--- src/rtl/mag_cmp_pkg.sv ---
// Shared types and sizing helpers for the sliced magnitude comparator.
package mag_cmp_pkg;

  typedef struct packed {
    logic gt;
    logic lt;
    logic eq;
  } cmp_res_t;

  localparam int SLICE_W = 4;

  function automatic int num_slices(input int n);
    return (n + SLICE_W - 1) / SLICE_W;
  endfunction

endpackage

--- src/rtl/mag_comparator_slice.sv ---
// Combinational 4-bit compare slice; one leaf of the comparator tree.
module cmp_slice
  import mag_cmp_pkg::*;
(
  input  logic [SLICE_W-1:0] a,
  input  logic [SLICE_W-1:0] b,
  output cmp_res_t           res
);

  always_comb begin
    res.gt = (a > b);
    res.lt = (a < b);
    res.eq = (a == b);
  end

endmodule

--- src/rtl/mag_comparator.sv ---
// N-bit magnitude comparator: 4-bit slice tree, MSB-first combine, one register stage.
// Optional two's-complement mode is built in with `define CMP_SIGNED_EN (adds is_signed).
module mag_comparator
  import mag_cmp_pkg::*;
#(
  parameter int N = 8
) (
  input  logic         clk,
  input  logic         rst_n,
  input  logic [N-1:0] A,
  input  logic [N-1:0] B,
  input  logic         in_valid,
`ifdef CMP_SIGNED_EN
  input  logic         is_signed,
`endif
  output logic         gt,
  output logic         lt,
  output logic         eq,
  output logic         out_valid
);

  localparam int NS = num_slices(N);
  localparam int PW = NS * SLICE_W;

  logic [PW-1:0] aPad, bPad;
  cmp_res_t      sliceRes [NS];
  cmp_res_t      treeRes;

  // Zero-padding the top slice keeps the padded bits equal, so they never decide.
  always_comb begin
    aPad        = '0;
    bPad        = '0;
    aPad[N-1:0] = A;
    bPad[N-1:0] = B;
`ifdef CMP_SIGNED_EN
    if (is_signed) begin
      aPad[N-1] = ~A[N-1];
      bPad[N-1] = ~B[N-1];
    end
`endif
  end

  for (genvar s = 0; s < NS; s++) begin : gSlice
    cmp_slice uSlice (
      .a   (aPad[s*SLICE_W +: SLICE_W]),
      .b   (bPad[s*SLICE_W +: SLICE_W]),
      .res (sliceRes[s])
    );
  end

  // Walking upward, any differing slice overrides what lies below it,
  // so the most-significant differing slice wins.
  always_comb begin
    logic allEq;
    treeRes = sliceRes[0];
    allEq   = sliceRes[0].eq;
    for (int i = 1; i < NS; i++) begin
      allEq = allEq & sliceRes[i].eq;
      if (!sliceRes[i].eq) begin
        treeRes.gt = sliceRes[i].gt;
        treeRes.lt = sliceRes[i].lt;
      end
    end
    treeRes.eq = allEq;
  end

  // Flags load only on valid, so idle-cycle operands (even X) never reach them.
  always_ff @(posedge clk or negedge rst_n) begin
    if (!rst_n) begin
      gt        <= 1'b0;
      lt        <= 1'b0;
      eq        <= 1'b0;
      out_valid <= 1'b0;
    end else begin
      out_valid <= in_valid;
      if (in_valid) begin
        gt <= treeRes.gt;
        lt <= treeRes.lt;
        eq <= treeRes.eq;
      end
    end
  end

endmodule

--- config.mk ---
export PLATFORM = asap7
export DESIGN_NAME = mag_comparator
export DESIGN_NICKNAME = d
export VERILOG_FILES = /design/src/rtl/mag_cmp_pkg.sv /design/src/rtl/mag_comparator_slice.sv /design/src/rtl/mag_comparator.sv
export SDC_FILE = /design/constraint.sdc
export NUM_CORES = 1
export LEC_CHECK = 0
export BUFFER_PORTS_ARGS = -buffer_cell BUFx2_ASAP7_75t_R
export CAP_MARGIN = 20
export CORE_AREA = 1 1 5.1 5.3
export CORNER = WC
export CTS_BUF_LIST = BUFx16f_ASAP7_75t_R
export DETAILED_ROUTE_END_ITERATION = 8
export DIE_AREA = 0 0 6.1 6.3
export GPL_TIMING_DRIVEN = 0
export PLACE_DENSITY = 0.73
export SLEW_MARGIN = 20
export SYNTH_ARGS = -nofsm -noshare
export SYNTH_HDL_FRONTEND = slang
export SYNTH_SLANG_ARGS = --single-unit
--- constraint.sdc ---
# times in ps, capacitances in fF
create_clock -name clk -period 330 [get_ports clk]
set_input_delay 16.5 -clock clk [delete_from_list [all_inputs] [get_ports clk]]
set_output_delay 16.5 -clock clk [all_outputs]
set_load 1 [all_outputs]
## After elaboration in Yosys (flattened, before gate mapping)

Cells that the tools add are included.
W data, S select, Z words.

| storage, ports and cells | value |
|---|---|
| memory bits (writable) | 0 |
| register bits after elaboration | 4 |
| memories kept | 0 |
| memory bits (read-only) | 0 |
| bits in latches | 0 |

| operators by class | value |
|---|---|
| bitwise logic cells | 1 |
| $add $sub $neg | 0 |
| shifts and indexed selects | 0 |
| reduce and logical (&&, ||, !) cells | 0 |
| order comparisons | 4 |
| $mul | 0 |
| equal/unequal tests | 2 |
| div/mod/pow operators | 0 |
| muxes and demuxes | 1 |

Operators by type and width:

| cell | count |
|---|---|
| $eq A4 B4 Y1 | 2 |
| $gt A4 B4 Y1 | 2 |
| $lt A4 B4 Y1 | 2 |
| $mux W2 | 1 |
| $and A1 B1 Y1 | 1 |

## Logic depth before layout (Yosys ltp)

Gate-level depths: netlist of run 1.

| depth | value |
|---|---|
| depth after elaboration | 2 |
| gate-level depth with buffers | 5 |

## Cells and area by module

Synthesis of run 1 repeated with hierarchy kept, for this count alone.

| second synthesis, totals | value |
|---|---|
| cells, all modules | 56 |
| area, all modules | 6.474 sq um |

Modules (own cells, without submodules):

| module | cells each | sequential area each (sq um) | area each (sq um) | times used |
|---|---|---|---|---|
| cmp_slice | 18 | 0.000 | 1.895 | 2 |
| mag_comparator | 20 | 1.516 | 2.683 | 1 |

## Least setup slack after synthesis of run 1

OpenSTA, ideal clock, no wires.

| timing | value |
|---|---|
| kind | input port to flip-flop |
| start | in B[3] |
| end | reg eq |
| data required time | 296.0 ps |
| setup slack | 109.5 ps |
| arrival time | 186.4 ps |
| buffers on the path | 0 |
| cell stages on the path | 5 |
| cells stage by stage | XNOR2x2 > AND2x4 > AND3x1 > AO21x1 > OA21x2 |

| between the ends | value |
|---|---|
| cells in the longest elaborated chain, start to end | 2 |

Ends and longest elaborated chain:

| what | line | RTL |
|---|---|---|
| start: declaration | mag_comparator.sv:11 | `input logic [N-1:0] B,` |
| $eq A4 B4 Y1 | mag_comparator_slice.sv:13 | `res.eq = (a == b);` |
| $and A1 B1 Y1 | mag_comparator.sv:58 | `allEq = allEq & sliceRes[i].eq;` |
| end signal: assignment | mag_comparator.sv:79 | `eq <= treeRes.eq;` |
| end: declaration | mag_comparator.sv:18 | `output logic eq,` |

No other way between the ends.
A chain may end at the register's enable or synchronous reset.

## Final worst setup path of run 1

| timing | value |
|---|---|
| start | in A[4] |
| end | reg lt |

| between the ends | value |
|---|---|
| cells in the longest elaborated chain, start to end | 2 |
| elaborated cells between the ends (all ways) | 3 |
| classes of those cells | order compare: 1; eq/ne: 1; mux: 1 |

Ends and longest elaborated chain:

| what | line | RTL |
|---|---|---|
| start: declaration | mag_comparator.sv:10 | `input logic [N-1:0] A,` |
| $lt A4 B4 Y1 or $eq A4 B4 Y1 (tied branches) | mag_comparator_slice.sv:12, mag_comparator_slice.sv:13 |  |
| $mux W2 (*) | mag_comparator.sv:59 | `if (!sliceRes[i].eq) begin` |
| end signal: assignment | mag_comparator.sv:78 | `lt <= treeRes.lt;` |
| end: declaration | mag_comparator.sv:17 | `output logic lt,` |

Mark *: on every way between the ends. The rest lies on a longest branch, timed or not.

==> results of run 1 <==
==> per-layer routing <==
layer  routed length (um)  vias to the layer above  share of wire (%)  GRT usage (%)
M1                      -                      204                  -              -
M2                     35                      241                 32          6.591
M3                     48                       30                 44          7.648
M4                     15                       10                 14          3.096
M5                      9                        0                8.3          2.720
M6                      0                        0                  0              0
M7                      0                        -                  0              0
==> critical path, cell delays in order <==
cell	delay, ps
BUFx2	31
XNOR2x2	45
AND4x1	48
AO32x1	48
OA21x2	36
==> final timing paths <==
kind | slack [ps] | endpoint
max in group asynchronous | 306 | lt$_DFFE_PN0P_
min reg2reg | 85 | gt$_DFFE_PN0P_
max reg2reg | 148 | lt$_DFFE_PN0P_
min | 8 | out_valid$_DFF_PN0_
max | 119 | lt$_DFFE_PN0P_
min in group asynchronous | 9 | out_valid$_DFF_PN0_
==> registers in the layout, summed over array words and instances, names as in the netlist <==
| name | flops |
|---|---|
| gt | 1 |
| out_valid | 1 |
| eq | 1 |
| lt | 1 |
==> report_power, final <==
group          switching (W)  internal (W)
combinational     0.00000690    0.00000989
clock             0.00000838     0.0000488
sequential       0.000000657     0.0000105
total              0.0000159     0.0000692
==> area by class of cell <==
| cell class | instances | area, sq um | share of cell area [%] |
|---|---|---|---|
| multi-input cells | 29 | 3.762 | 38.86 |
| repair buffers | 25 | 1.823 | 18.83 |
| flip-flops and latches | 4 | 1.516 | 15.66 |
| clock buffers | 3 | 0.9623 | 9.940 |
| well taps | 30 | 0.8748 | 9.036 |
| inverters | 12 | 0.5686 | 5.873 |
| tie cells | 4 | 0.1750 | 1.807 |
==> kinds of logic (layout without fill, tap and decap cells) <==
group / count (synthesis) / after routing / synth area share [%]
flip-flops: 4 / 4 / 25.74
AO/OA/AOI/OAI: 12 / 12 / 24.26
adder cells (fa/ha/maj): 2 / 2 / 4.455
AND/OR/NAND/NOR: 7 / 7 / 12.87
other: 1 / 4 / 0.7426
XOR/XNOR: 8 / 8 / 22.28
buffers and inverters: 12 / 40 / 9.653
==> placed cells by master (no fill, tap or decap), types with 2 or more instances in the layout <==
master       instances
AO21x1               3
BUFx16f              3
BUFx2               25
DFFASRHQNx1          4
INVx1                9
INVx2                3
MAJx2                2
NAND2x1              2
OA21x2               3
OAI21x1              2
TIEHIx1              4
XNOR2x1              2
XNOR2x2              6
==> stage by stage <==
step	std cells	util, %	total power [W]	area, sq um	setup slack [ps]
floorplan	49	-	0.00002125	6.022	109.5
global placement	101	51.82	0.00002757	8.500	74.16
detailed placement	101	51.82	0.00002780	8.500	70.78
CTS	107	59.02	0.00008569	9.681	118.9
global route	107	59.02	0.00008738	9.681	110.2
finish	107	59.02	0.00008526	9.681	119.0
==> flow_metrics.py, run 1 <==
metrics = {
    "synth": {
        "syn-cell-area_sq_um": 5.890,
        "synth_commonest_cells": "INVx1, XNOR2x2, DFFASRHQNx1",
        "ys.flop_type": "DFFASRHQNx1",
        "yosysSeqAreaShare_pct": 25.74,
        "synth.most_common_cell": "INVx1",
        "ys_types": 20,
        "synth_area_leaders": "DFFASRHQNx1, XNOR2x2, INVx1, XNOR2x1, OA21x2",
        "yosysTopAreaCellShare_pct": 25.74,
        "synth_warnings": 1,
        "syn_inst": 46,
        "async_reset_ff_share_pct": 100.0,
        "ys_ff_latch": 4,
        "yosysTopAreaCell": "DFFASRHQNx1",
        "avgSynthCellArea_sq_um": 0.1280,
    },
    "worst_setup_path": {
        "critPathKind": "in2reg",
        "rr_worst_depth": 2,
        "cp-startpoint": "A[4]",
        "cp_max_fo": 3,
        "critical_path_required_ps": 344,
        "cp.arrival_ps": 225,
        "start_kind": "input pin",
        "end_kind": "register",
        "reg2reg_from": "lt$_DFFE_PN0P_",
    },
    "hold_path": {
        "hold_class": "in2reg",
        "hold_start": "in_valid",
        "holdPathStages": 2,
    },
    "grt": {
        "track_usage_pct": 4.044,
        "grt_pass1_vias": 531,
        "grt_max_degree": 5,
        "grt_pass1_wl_um": 193,
        "grt_overflow": 0,
    },
    "layout": {
        "area_growth_pct": 64.37,
        "post_route_cells_drive_above_1_share_pct": 58.44,
        "nFillCells": 102,
        "nNetsFinal": 98,
        "diodes": 0,
    },
    "sta": {
        "rsz0062_at_grt": "false",
        "timing.final.crit_share_pct": 63.95,
        "timing.fmax_mhz": 4739,
        "slew_headroom_pct": 84.48,
        "holdWs_ps": 8.067,
        "drv_slew": 0,
        "setup_viol": 0,
        "tns_ps": 0,
        "hold_viol_final": 0,
        "period_minus_slack_ps": 211.0,
        "fin_skew_ps": 0,
        "worst_pin_slew_ps": 49.65,
    },
    "clock_tree": {
        "cts_tree": "built",
        "clock_latency_ps": 47,
        "cts_sinks": 4,
        "postCtsSetupBuffers": 0,
        "cts_buffer_depth": 2,
        "hold_buffers": 3,
        "numCtsBuffers": 3,
        "cts-resized-gates": 0,
        "root_buffer": "BUFx16f",
        "clk_pin_slew_ps": 9,
        "htreeDepth": 1,
    },
    "flow_run": {
        "drv_cap": 0,
    },
    "die": {
        "initial_core_util_pct": 35.91,
        "core-area_sq_um": 16.40,
        "io_pins": 23,
        "die_h_um": 6.300,
        "row_count": 15,
        "die_w_um": 6.100,
        "die_area_sq_um": 38.43,
    },
    "detailed_routing": {
        "wirelength_um": 108,
        "avgRoutedWirePerCell_um": 1.009,
        "dr.pass1.iters": 2,
        "ant_nets": 0,
        "vias": 485,
        "drt_iter0_markers": 7,
        "via_per_inst": 4.533,
        "drc": 0,
    },
    "pwr": {
        "power_density_nw_per_um2": 8806,
        "vdd_ir_drop_max_mv": 3.157,
        "p_leak_nw": 97.09,
    },
    "run_status": {
        "outcome": "completed",
    },
    "place": {
        "port_buffers": 22,
        "hpwl_um": 98.40,
        "place.gp.congestion": 0.4793,
    },
}
Power figures use the tool's default switching activity.
==> run 2: changes to the inputs <==
--- a/config.mk
+++ b/config.mk
@@ -5,15 +5,15 @@
 export SDC_FILE = /design/constraint.sdc
 export NUM_CORES = 1
 export LEC_CHECK = 0
+export ABC_AREA = 1
 export BUFFER_PORTS_ARGS = -buffer_cell BUFx2_ASAP7_75t_R
 export CAP_MARGIN = 20
-export CORE_AREA = 1 1 5.1 5.3
+export CORE_UTILIZATION = 45
 export CORNER = WC
 export CTS_BUF_LIST = BUFx16f_ASAP7_75t_R
 export DETAILED_ROUTE_END_ITERATION = 8
-export DIE_AREA = 0 0 6.1 6.3
 export GPL_TIMING_DRIVEN = 0
-export PLACE_DENSITY = 0.73
+export PLACE_DENSITY = 0.84
 export SLEW_MARGIN = 20
 export SYNTH_ARGS = -nofsm -noshare
 export SYNTH_HDL_FRONTEND = slang
==> constraint.sdc (replaced) <==
# times in ps, capacitances in fF
create_clock -name clk -period 180 [get_ports clk]
set_input_delay 9 -clock clk [delete_from_list [all_inputs] [get_ports clk]]
set_output_delay 9 -clock clk [all_outputs]
set_load 1 [all_outputs]
==> flow_metrics.py, run 2 <==
metrics = {
    "run_status": {
        "outcome": "finished, violations left",
        "failed_checks": "setup timing",
    },
    "detailed_routing": {
        "drt_iter0_markers": 2,
        "wirelength_um": 137,
        "via_per_inst": 4.672,
        "dr.pass1.iters": 2,
        "vias": 640,
        "drc": 0,
        "ant_nets": 0,
        "avgRoutedWirePerCell_um": 1.000,
    },
    "layout": {
        "diodes": 0,
        "multiInputGateArea_sq_um": 6.313,
        "layout_common_cells": "BUFx2, NAND2x1, INVx1",
        "nFillCells": 98,
        "stdcell_count": 137,
        "post_route_cells_drive_above_1_share_pct": 42.06,
        "register_area_sq_um": 1.516,
        "mostFrequentLayoutCell": "BUFx2",
        "area_growth_pct": 45.70,
        "nNetsFinal": 128,
    },
    "place": {
        "hpwl_um": 123.8,
        "dp_slack_ps": -51.93,
        "dp.cells": 131,
        "place.gp.congestion": 0.4590,
        "port_buffers": 22,
    },
    "worst_setup_path": {
        "rr_worst_depth": 3,
        "end_kind": "output port",
        "cp_max_fo": 2,
        "cp.arrival_ps": 188,
        "start_kind": "register",
        "critical_path_required_ps": 171,
        "critPathKind": "reg2out",
    },
    "clock_tree": {
        "numCtsBuffers": 3,
        "cts_tree": "built",
        "cts_buffer_depth": 2,
        "clock_latency_ps": 47,
        "cts_sinks": 4,
        "clk_pin_slew_ps": 9,
        "htreeDepth": 1,
        "root_buffer": "BUFx16f",
    },
    "grt": {
        "grt_overflow": 0,
        "grt_pass1_vias": 666,
        "track_usage_pct": 4.974,
        "grt_pass1_wl_um": 250,
        "grt_max_degree": 6,
    },
    "synth": {
        "syn-cell-area_sq_um": 8.646,
        "yosysTopAreaCell": "DFFASRHQNx1",
        "synth_area_leaders": "DFFASRHQNx1, NAND2x1, OAI21x1, NOR2x1, XOR2x1",
        "avgSynthCellArea_sq_um": 0.1138,
        "syn_inst": 76,
        "ys_types": 17,
        "synth_warnings": 1,
        "yosysTopAreaCellShare_pct": 17.54,
        "synth.most_common_cell": "INVx1",
        "ys_ff_latch": 4,
        "yosysSeqAreaShare_pct": 17.54,
        "async_reset_ff_share_pct": 100.0,
        "ys.flop_type": "DFFASRHQNx1",
        "synth_commonest_cells": "INVx1, NAND2x1, NOR2x1",
    },
    "sta": {
        "rsz0062_at_grt": "true",
        "hold_viol_final": 0,
        "worst_pin_slew_ps": 47.12,
        "slew_headroom_pct": 85.28,
        "timing.fmax_mhz": 5082,
        "period_minus_slack_ps": 196.8,
        "setup_viol": 5,
        "timing.final.crit_share_pct": 109.3,
        "fin_skew_ps": 0,
        "setup_ws_ps": -16.78,
        "drv_slew": 0,
    },
    "die": {
        "initial_core_util_pct": 49.42,
        "die_h_um": 6.383,
        "die_area_sq_um": 40.74,
        "io_pins": 23,
        "row_count": 15,
        "die_w_um": 6.383,
        "core-area_sq_um": 17.50,
    },
    "flow_run": {
        "drv_cap": 0,
    },
    "pwr": {
        "power_density_nw_per_um2": 13670,
        "total_power_w": 0.0001722,
        "vdd_ir_drop_max_mv": 6.401,
        "p_leak_nw": 125.5,
    },
    "hold_path": {
        "hold_class": "in2async",
    },
}
run 2: cell count changes after synthesis, moves of 4 or more:
cell / change
AOI21x1: +5
OAI21x1: +5
NOR2x1: +9
NAND2x1: +12
XOR2x1: +4
INVx1: +6
run 2: final timing paths:
path	from	endpoint	slack, ps
setup / recovery	eq$_DFFE_PN0P_	eq	-17
hold / removal	rst_n	eq$_DFFE_PN0P_	2
hold reg to reg	lt$_DFFE_PN0P_	lt$_DFFE_PN0P_	102
max in group asynchronous	rst_n	out_valid$_DFF_PN0_	164
min in group clk	in_valid	out_valid$_DFF_PN0_	8
setup reg to reg	lt$_DFFE_PN0P_	lt$_DFFE_PN0P_	-1
run 2: cell families (layout without fill, tap and decap cells):
logic type      after synthesis  count (layout)  synth area share [%]
flops                         4               4                 17.54
xor+xnor                     10              10                 19.22
simple gates                 32              32                 37.61
buf+inv                      17              45                 8.938
other cells                   1               4                0.5059
compound gates               12              12                 16.19
run 2: worst max-delay path: stages (launching register included):
cell and delay, ps:
DFFASRHQNx1 93, INVx1 20, BUFx3 27
run 2: area by class of cell:
class	count	area share, %
inverter	17	6.481
multi-input combinational	54	50.12
sequential	4	12.04
tap	30	6.944
clock buffer	3	7.639
timing repair buffer	25	15.39
tie	4	1.389
run 2: where the power goes:
part	switching, W	total (W)	internal, W
registers	0.000000917	0.0000203	0.0000194
clock network	0.0000157	0.000105	0.0000895
logic	0.0000245	0.0000467	0.0000221
run 2: metal layers:
layer / vias to the layer above / track usage, % / routed length [um]
M1: 277 / - / -
M5: 0 / 4.484 / 16
M7: - / 0 / 0
M6: 0 / 0 / 0
M3: 26 / 8.766 / 61
M4: 16 / 2.857 / 11
M2: 321 / 8.815 / 48
run 2: stage by stage:
| stage | TNS [ps] | area [sq um] | utilization (%) | hold WS (ps) |
|---|---|---|---|---|
| after floorplan | -1.639 | 8.806 | - | -19.25 |
| after global placement | -136.2 | 11.28 | 64.50 | 4.682 |
| after detailed placement | -144.5 | 11.28 | 64.50 | 4.693 |
| after CTS | -48.62 | 12.58 | 71.92 | 0.9365 |
| after global routing | -77.32 | 12.60 | 72.00 | 2.836 |
| final | -46.10 | 12.60 | 72.00 | 1.674 |
run 2: repair_timing:
| item | in CTS | in global routing |
|---|---|---|
| endpoints found under the hold margin | 6 | 0 |
| hold buffers | 3 | 0 |
| endpoints found under the setup margin | 7 | 7 |
| pin swaps | 5 | 2 |
| setup buffers | 0 | 0 |
| gates resized for setup | 8 | 1 |
==> run 3: changes to the inputs <==
--- a/config.mk
+++ b/config.mk
@@ -14,6 +14,7 @@
 export DETAILED_ROUTE_END_ITERATION = 8
 export GPL_TIMING_DRIVEN = 0
 export PLACE_DENSITY = 0.84
+export SKIP_CTS_REPAIR_TIMING = 1
 export SLEW_MARGIN = 20
 export SYNTH_ARGS = -nofsm -noshare
 export SYNTH_HDL_FRONTEND = slang
==> flow_metrics.py, run 3 (synthesis results as in run 2) <==
metrics = {
    "run_status": {
        "outcome": "finished, violations left",
        "failed_checks": "setup timing",
    },
    "sta": {
        "setup_ws_ps": -16.58,
        "timing.fmax_mhz": 5087,
        "rsz0062_at_grt": "true",
        "setup_viol": 5,
        "timing.final.crit_share_pct": 109.2,
        "fin_skew_ps": 0,
        "drv_slew": 0,
        "slew_headroom_pct": 85.34,
        "period_minus_slack_ps": 196.6,
        "worst_pin_slew_ps": 46.90,
        "hold_viol_final": 0,
    },
    "pwr": {
        "p_leak_nw": 129.2,
        "p_sw_share_pct": 23.77,
        "power_density_nw_per_um2": 13540,
        "p_seq_share_pct": 11.7,
        "pwr-share-comb_pct": 27.5,
        "p_switching_w": 0.00004111,
        "clockPowerShare_pct": 60.8,
        "vdd_ir_drop_max_mv": 6.933,
        "p_int_w": 0.0001317,
        "total_power_w": 0.0001729,
    },
    "worst_setup_path": {
        "rr_worst_depth": 3,
        "worstPathCellList": "INVx1, BUFx3",
        "critPathKind": "reg2out",
        "critical_path.max_stage_delay_ps": 93,
        "reg2reg_from": "lt$_DFFE_PN0P_",
        "reg2reg_to": "lt$_DFFE_PN0P_",
        "r2r_slack_ps": -1,
        "cp_max_fo": 2,
        "cp_slowest_cell": "DFFASRHQNx1",
        "cp.arrival_ps": 188,
        "start_kind": "register",
        "end_kind": "output port",
        "critical_path_required_ps": 171,
    },
    "layout": {
        "mostFrequentLayoutCell": "BUFx2",
        "nFillCells": 99,
        "diodes": 0,
        "layout_common_cells": "BUFx2, NAND2x1, INVx1",
        "nNetsFinal": 128,
        "post_route_cells_drive_above_1_share_pct": 42.06,
        "area_growth_pct": 47.72,
        "stdcell_count": 137,
    },
    "die": {
        "initial_core_util_pct": 49.42,
        "core-area_sq_um": 17.50,
        "die_h_um": 6.383,
        "row_count": 15,
        "die_w_um": 6.383,
        "die_area_sq_um": 40.74,
        "io_pins": 23,
    },
    "detailed_routing": {
        "via_per_inst": 4.599,
        "m3_length_um": 59,
        "wirelength_m2_um": 50,
        "ant_nets": 0,
        "dr.pass1.iters": 2,
        "wl_m4_um": 11,
        "avgRoutedWirePerCell_um": 1.007,
        "drt_iter0_markers": 2,
        "routed.top_layer": "M5",
        "vias": 630,
        "drc": 0,
        "wirelength_um": 138,
    },
    "clock_tree": {
        "cts_sinks": 4,
        "clk_pin_slew_ps": 9,
        "htreeDepth": 1,
        "cts_tree": "built",
        "clock_latency_ps": 47,
        "cts_buffer_depth": 2,
        "numCtsBuffers": 3,
        "root_buffer": "BUFx16f",
    },
    "flow_run": {
        "drv_cap": 0,
    },
    "grt": {
        "track_usage_pct": 4.778,
        "grt_max_degree": 6,
        "grt_pass1_wl_um": 242,
        "grt_pass1_vias": 631,
        "grt_overflow": 0,
    },
    "place": {
        "hpwl_um": 123.8,
        "port_buffers": 22,
        "dp_slack_ps": -51.93,
        "place.gp.congestion": 0.4590,
        "dp.cells": 131,
    },
    "hold_path": {
        "hold_class": "in2async",
    },
}
==> run 3: critical path: cells and delay by family, from the launching register on <==
family	cells	cell delay, ps
buf+inv	2	47
flops	1	93
==> run 3: cell type report <==
class | count | area [sq um] | share of cell area [%]
multi-input combinational | 54 | 6.313 | 49.43
timing repair buffer | 25 | 2.114 | 16.55
sequential | 4 | 1.516 | 11.87
clock buffer | 3 | 0.9623 | 7.534
tap | 30 | 0.8748 | 6.849
inverter | 17 | 0.8165 | 6.393
tie | 4 | 0.1750 | 1.370
==> run 3: metal layers <==
metal / up-vias / track usage (%)
M5: 0 / 4.067
M4: 15 / 2.959
M1: 277 / -
M6: 0 / 0
M2: 310 / 8.716
M3: 28 / 8.223
M7: - / 0
==> run 3: through the flow <==
stage | TNS, ps | hold WS, ps | area [sq um] | util (%)
2_1_floorplan | -1.639 | -19.25 | 8.806 | -
3_3_place_gp | -136.2 | 4.682 | 11.28 | 64.50
3_5_place_dp | -144.5 | 4.693 | 11.28 | 64.50
4_1_cts | -62.81 | -44.43 | 12.25 | 70.00
5_1_grt | -72.39 | 2.789 | 12.77 | 73.00
6_report | -42.60 | 1.883 | 12.77 | 73.00
==> run 3: how the worst max path moves through the flow <==
stage                    from              to  depth (start not counted)
6_report       eq$_DFFE_PN0P_              eq                          2
5_1_grt        eq$_DFFE_PN0P_              eq                          2
4_1_cts        eq$_DFFE_PN0P_              eq                          2
3_5_place_dp             A[7]  gt$_DFFE_PN0P_                          7
3_3_place_gp             A[7]  gt$_DFFE_PN0P_                          7
2_1_floorplan            A[7]  gt$_DFFE_PN0P_                          6
==> run 3: power groups by stage <==
| stage | clock network (W) | logic (W) | registers, W |
|---|---|---|---|
| after floorplan | 0 | 0.0000308 | 0.0000204 |
| after global placement | 0 | 0.0000441 | 0.0000204 |
| after detailed placement | 0 | 0.0000448 | 0.0000205 |
| after CTS | 0.000106 | 0.0000450 | 0.0000203 |
| after global routing | 0.000108 | 0.0000502 | 0.0000203 |
| final | 0.000105 | 0.0000475 | 0.0000203 |
